$ cat src/rtl/tx_iq_shaper.sv
// Paced I/Q transmit back end: input FIFO, sample-rate pacing, gain, linear
// keying envelope, and truncation with saturation to DAC width.
module tx_iq_shaper #(
  parameter int unsigned IN_BITS    = 24,
  parameter int unsigned DAC_BITS   = 14,
  parameter int unsigned RATE       = 1280,
  parameter int unsigned FIFO_DEPTH = 8,
  parameter int unsigned RAMP_STEPS = 256
) (
  input  logic                       clock,
  input  logic                       reset,
  input  logic                       tx_enable,
  input  logic [7:0]                 gain,
  input  logic                       in_valid,
  output logic                       in_ready,
  input  logic signed [IN_BITS-1:0]  in_data_I,
  input  logic signed [IN_BITS-1:0]  in_data_Q,
  input  logic                       out_sel,
  output logic                       out_strobe,
  output logic signed [DAC_BITS-1:0] out_data_I,
  output logic signed [DAC_BITS-1:0] out_data_Q,
  output logic signed [DAC_BITS-1:0] dac_data,
  output logic                       clip,
  output logic                       underflow
);
  localparam int unsigned CNT_W  = $clog2(RATE);
  localparam int unsigned PTR_W  = $clog2(FIFO_DEPTH);
  localparam int unsigned FCNT_W = PTR_W + 1;
  localparam int unsigned ENV_W  = $clog2(RAMP_STEPS) + 1;
  localparam int unsigned P1_W   = IN_BITS + 9;
  localparam int unsigned P_W    = P1_W + ENV_W + 1;
  localparam int unsigned SHIFT  = 7 + $clog2(RAMP_STEPS) + IN_BITS - DAC_BITS;

  localparam logic signed [P_W-1:0] Y_MAX    = P_W'((1 << (DAC_BITS - 1)) - 1);
  localparam logic signed [P_W-1:0] Y_MIN    = ~Y_MAX;
  localparam logic [ENV_W-1:0]      ENV_FULL = ENV_W'(RAMP_STEPS);

  typedef enum logic [1:0] {IDLE, RAMP_UP, ON, RAMP_DOWN} state_t;

  state_t                    state, state_nx;
  logic [ENV_W-1:0]          env, env_nx;
  logic [CNT_W-1:0]          rate_cnt;
  logic signed [IN_BITS-1:0] fifo_i [FIFO_DEPTH];
  logic signed [IN_BITS-1:0] fifo_q [FIFO_DEPTH];
  logic [PTR_W-1:0]          wr_ptr, rd_ptr;
  logic [FCNT_W-1:0]         fifo_cnt;
  logic signed [IN_BITS-1:0] sample_i, sample_q;
  logic                      tick_q1, valid_q2;
  logic signed [P1_W-1:0]    prod_i, prod_q;

  logic                      tick_c, wr_c, pop_c, empty_c, clip_c;
  logic signed [8:0]         gain_s_c;
  logic signed [ENV_W:0]     env_s_c;
  logic signed [P_W-1:0]     y_i_c, y_q_c;
  logic signed [DAC_BITS-1:0] sat_i_c, sat_q_c;

  assign tick_c   = (rate_cnt == CNT_W'(RATE - 1));
  assign empty_c  = (fifo_cnt == '0);
  assign in_ready = !reset && (fifo_cnt < FCNT_W'(FIFO_DEPTH));
  assign wr_c     = in_valid && in_ready;
  assign pop_c    = tick_c && !empty_c;

  // Sample-rate pacing
  always_ff @(posedge clock) begin
    if (reset || tick_c) rate_cnt <= '0;
    else                 rate_cnt <= rate_cnt + CNT_W'(1);
  end

  // FIFO storage needs no reset; flushing is done through the pointers
  always_ff @(posedge clock) begin
    if (wr_c) begin
      fifo_i[wr_ptr] <= in_data_I;
      fifo_q[wr_ptr] <= in_data_Q;
    end
  end

  always_ff @(posedge clock) begin
    if (reset) begin
      wr_ptr   <= '0;
      rd_ptr   <= '0;
      fifo_cnt <= '0;
    end else begin
      if (wr_c)  wr_ptr <= wr_ptr + PTR_W'(1);
      if (pop_c) rd_ptr <= rd_ptr + PTR_W'(1);
      case ({wr_c, pop_c})
        2'b10:   fifo_cnt <= fifo_cnt + FCNT_W'(1);
        2'b01:   fifo_cnt <= fifo_cnt - FCNT_W'(1);
        default: fifo_cnt <= fifo_cnt;
      endcase
    end
  end

  // Sample register holds the previous sample when the FIFO runs dry
  always_ff @(posedge clock) begin
    if (reset) begin
      sample_i  <= '0;
      sample_q  <= '0;
      underflow <= 1'b0;
    end else if (tick_c) begin
      if (!empty_c) begin
        sample_i <= fifo_i[rd_ptr];
        sample_q <= fifo_q[rd_ptr];
      end else if (state != IDLE) begin
        underflow <= 1'b1;
      end
    end
  end

  always_ff @(posedge clock) begin
    if (reset) begin
      state <= IDLE;
      env   <= '0;
    end else begin
      state <= state_nx;
      env   <= env_nx;
    end
  end

  // Envelope: direction changes keep the current level so there is no step
  always_comb begin
    state_nx = state;
    env_nx   = env;
    if (tick_c) begin
      case (state)
        IDLE: if (tx_enable) state_nx = RAMP_UP;
        RAMP_UP: begin
          if (!tx_enable) begin
            state_nx = RAMP_DOWN;
          end else if (env >= ENV_FULL - ENV_W'(1)) begin
            env_nx   = ENV_FULL;
            state_nx = ON;
          end else begin
            env_nx = env + ENV_W'(1);
          end
        end
        ON: if (!tx_enable) state_nx = RAMP_DOWN;
        RAMP_DOWN: begin
          if (tx_enable) begin
            state_nx = RAMP_UP;
          end else if (env <= ENV_W'(1)) begin
            env_nx   = '0;
            state_nx = IDLE;
          end else begin
            env_nx = env - ENV_W'(1);
          end
        end
        default: begin
          state_nx = IDLE;
          env_nx   = '0;
        end
      endcase
    end
  end

  assign gain_s_c = $signed({1'b0, gain});

  always_ff @(posedge clock) begin
    if (reset) begin
      tick_q1  <= 1'b0;
      valid_q2 <= 1'b0;
      prod_i   <= '0;
      prod_q   <= '0;
    end else begin
      tick_q1  <= tick_c;
      valid_q2 <= tick_q1;
      if (tick_q1) begin
        prod_i <= P1_W'(sample_i) * P1_W'(gain_s_c);
        prod_q <= P1_W'(sample_q) * P1_W'(gain_s_c);
      end
    end
  end

  function automatic logic signed [DAC_BITS-1:0] sat(input logic signed [P_W-1:0] y);
    if (y > Y_MAX)      return DAC_BITS'(Y_MAX);
    else if (y < Y_MIN) return DAC_BITS'(Y_MIN);
    else                return DAC_BITS'(y);
  endfunction

  // Full-precision envelope product, floor shift, then clamp
  always_comb begin
    env_s_c = $signed({1'b0, env});
    y_i_c   = (P_W'(prod_i) * P_W'(env_s_c)) >>> SHIFT;
    y_q_c   = (P_W'(prod_q) * P_W'(env_s_c)) >>> SHIFT;
    sat_i_c = sat(y_i_c);
    sat_q_c = sat(y_q_c);
    clip_c  = (y_i_c > Y_MAX) || (y_i_c < Y_MIN) || (y_q_c > Y_MAX) || (y_q_c < Y_MIN);
  end

  always_ff @(posedge clock) begin
    if (reset) begin
      out_strobe <= 1'b0;
      clip       <= 1'b0;
      out_data_I <= '0;
      out_data_Q <= '0;
      dac_data   <= '0;
    end else begin
      out_strobe <= valid_q2;
      clip       <= valid_q2 && clip_c;
      if (valid_q2) begin
        out_data_I <= sat_i_c;
        out_data_Q <= sat_q_c;
        dac_data   <= out_sel ? sat_q_c : sat_i_c;
      end
    end
  end

endmodule

$ cat config.mk
export PLATFORM = ihp-sg13g2
export DESIGN_NAME = tx_iq_shaper
export DESIGN_NICKNAME = d
export VERILOG_FILES = /design/src/rtl/tx_iq_shaper.sv
export SDC_FILE = /design/constraint.sdc
export NUM_CORES = 2
export LEC_CHECK = 0
export ABC_AREA = 1
export CAP_MARGIN = 20
export CORE_AREA = 25 25 455 458
export DETAILED_ROUTE_END_ITERATION = 6
export DIE_AREA = 0 0 480 483
export DONT_BUFFER_PORTS = 1
export PLACE_DENSITY = 0.77
export SYNTH_ARGS = -nofsm -noshare
export SYNTH_HDL_FRONTEND = slang
export SYNTH_SLANG_ARGS = --single-unit
$ cat constraint.sdc
create_clock -name clock -period 5.04 [get_ports clock]
set_input_delay 0 -clock clock [delete_from_list [all_inputs] [get_ports clock]]
set_output_delay 0 -clock clock [all_outputs]
set_load 0.01 [all_outputs]
==> results.json <==
{
  "yosysWarnings": 1,
  "start_util_pct": 60.5,
  "row_count": 114,
  "rrSetupSlack_ns": 0.48,
  "cts_buffers": 89,
  "area_growth_pct": 5.87,
  "syn_area_um2": 112000,
  "instances_no_fill": 10100,
  "arrival_ns": 4.83,
  "cp_data_required_time_ns": 5.31,
  "setup-tns-final_ns": 0,
  "antenna_found_initial": 1,
  "power.total_mw": 11.5,
  "dieWidth_um": 480,
  "place_area_um2": 113000,
  "ys_ff_latch": 575,
  "grt_use_total_pct": 12.1,
  "placedCellCount": 9939,
  "vias": 58700,
  "grt_pass1_wl_um": 353000,
  "ctsHoldBuffers": 55,
  "grt_max_degree": 51,
  "grt_pass1_vias": 56200,
  "yosys.area.top_type": "dfrbpq_1",
  "r2r_end": "dac_data[1]",
  "worstMarginPinSlew_ns": 0.491,
  "crit_end": "dac_data[1]",
  "maxCapViolations": 0,
  "clk_path_buf_depth": 3,
  "synth_top_area_share_pct": 25.2,
  "post-cts-setup-buffers": 0,
  "crit_buf_inv": 6,
  "setup.worst_path.start": "env[2]",
  "wl_per_cell_um": 22.0,
  "hold_start": "gain[1]",
  "ant_nets": 0,
  "finalCritPeriodShare_pct": 90.6,
  "ioPinCount": 107,
  "ys_top_cells_by_area": "dfrbpq_1 (25%), nand2_1 (13%), xnor2_1 (12%)",
  "gr-usage-metal2_pct": 30.9,
  "violations": "fanout limit",
  "start_kind": "flip-flop",
  "status": "finished, violations left",
  "hpwl_um": 180000,
  "metal3_usage_pct": 18.1,
  "synth_seq_area_share_pct": 25.2,
  "setup.worst_path.class": "reg -> reg",
  "critPathMaxStageDelay_ns": 0.28,
  "overflow": 0,
  "cts_root_buf": "buf_16",
  "max_freq_mhz": 219,
  "synth_cell_types": 38,
  "drcViolationCount": 0,
  "slew_headroom_pct": 80.4,
  "port_buffers": 0,
  "clk_pin_slew_ns": 0.03,
  "synth_cells": 9400,
  "core_area_um2": 185000,
  "first_iter_violations": 3781,
  "path_common_cell": "nand2_2",
  "fin_skew_ns": 0.0525,
  "ctsHtreeMaxLevel": 4,
  "finalWirelength_um": 222000,
  "p_leak_nw": 4670,
  "hold_class": "in -> reg",
  "fillers": 10000,
  "rr_worst_depth": 38,
  "vdd.ir_drop.worst_mv": 3.90,
  "critPathMaxFanout": 8,
  "use_metal4_pct": 0.563,
  "critPathCaptureType": "flip-flop",
  "diodes": 0,
  "setup_viol": 0,
  "metal4_length_um": 14900,
  "post_cts_resized": 0,
  "clk_latency_ns": 0.39,
  "synth_ff_type": "dfrbpq_1",
  "cp.depth": 38,
  "cts_tree": "built",
  "clkSinkCount": 575,
  "die_h_um": 483,
  "fin_crit_ns": 4.56,
  "drive_gt1_share_pct": 3.81,
  "die_area_um2": 232000,
  "power.density_nw_per_um2": 96.8,
  "drv_fanout": 1,
  "syn_avg_cell_area_um2": 11.9,
  "drt-metal2-wl_um": 117000,
  "nNetsFinal": 10200,
  "gp_congestion": 0.483,
  "hold_violations": 0,
  "rsz0062_at_grt": "no",
  "grt_busiest_layer": "Metal2",
  "fin_area_um2": 118000,
  "drv_slew": 0,
  "vias_per_cell": 5.81,
  "dr_wl_metal3_um": 89600,
  "critPathTopFamily": "simple AND/OR/NAND/NOR gates",
  "whs_path_depth": 5,
  "worst_path_max_delay_cell": "dfrbpq_1",
  "first_pass_iters": 5,
  "taps": 0,
  "r2r-start": "env[2]"
}
[layout make-up]
type	count	area, um^2	share of cell area [%]
clock buffers	97	4400	3.71
clock inverters	1	5.44	0.00459
inverters	837	4590	3.87
multi-input cells	7434	72300	61.1
flip-flops and latches	575	28200	23.8
tie cells	575	4170	3.52
repair buffers	582	4800	4.05
[worst min-delay path by stage]
stage / end / slack, ns
2_1_floorplan: clip / 0.17
3_3_place_gp: dac_data[13] / 0.09
3_5_place_dp: dac_data[13] / 0.09
4_1_cts: fifo_cnt[3] / 0.02
5_1_grt: prod_i[3] / 0.007
6_report: prod_q[2] / 0.06
[report_power, final]
| part | switching [mW] | internal [mW] | total (mW) |
|---|---|---|---|
| combinational | 0.309 | 0.229 | 0.540 |
| sequential | 0.0981 | 6.59 | 6.69 |
| clock | 1.45 | 2.79 | 4.24 |
[synth_stat cells, types with 82 or more instances]
cell / instances
nor2b_1: 175
inv_1: 824
a22oi_1: 117
nor2_1: 702
a21oi_1: 642
nand3_1: 341
a21o_1: 173
xor2_1: 638
xnor2_1: 898
and2_1: 201
buf_1: 344
o21ai_1: 708
nand2b_1: 399
dfrbpq_1: 575
buf_2: 82
nand2_2: 167
nand2_1: 2052
[logic make-up after synthesis]
group | synth area share (%)
xor gates and xnor gates | 19.9
AOI/OAI and AO/OA | 14.2
buffers and inverters | 10.2
other | 0.00649
DFF | 25.2
muxes | 0.0324
and+or+nand+nor | 30.5
[registers in the layout, summed over array words and instances, names as in the netlist, 3 cells and up]
name and count:
fifo_i 192, fifo_q 192, prod_i 32, prod_q 32, sample_i 24, sample_q 24
dac_data 14, out_data_I 14, out_data_Q 14, rate_cnt 11, env 9, fifo_cnt 4
rd_ptr 3, wr_ptr 3
[cells in the final DEF, fill, tap and decap left out, types with 97 or more instances in the layout]
| master | instances |
|---|---|
| tiehi | 575 |
| a21oi_1 | 642 |
| and2_1 | 201 |
| dfrbpq_1 | 575 |
| o21ai_1 | 708 |
| nand2_1 | 2052 |
| nor2_1 | 702 |
| inv_1 | 825 |
| a22oi_1 | 117 |
| nand2_2 | 167 |
| nand3_1 | 341 |
| buf_1 | 501 |
| a21o_1 | 173 |
| nand2b_1 | 399 |
| xor2_1 | 638 |
| buf_16 | 97 |
| xnor2_1 | 898 |
| nor2b_1 | 175 |
[through the flow]
| stage | utilization [%] | setup WS, ns | hold slack [ns] |
|---|---|---|---|
| after floorplan | - | 1.43 | 0.167 |
| after global placement | 61.1 | 0.739 | 0.0876 |
| after detailed placement | 61.1 | 0.572 | 0.0915 |
| after CTS | 64.0 | 0.558 | 0.0162 |
| after global routing | 64.1 | 0.0678 | 0.00681 |
| final | 64.1 | 0.476 | 0.0638 |
[layer usage]
layer   up-vias  part of all wire (%)
Metal4       20                   6.7
Metal5        -                 0.055
Metal2    26000                    53
Metal1    30700                     -
Metal3     1995                    40
[tightest hold or removal path: stages]
cell,delay (ns)
nand2_1,0.06
xor2_1,0.10
xnor2_1,0.09
xnor2_1,0.08
a21oi_1,0.05
No activity file was read; power rests on OpenSTA's default activity.
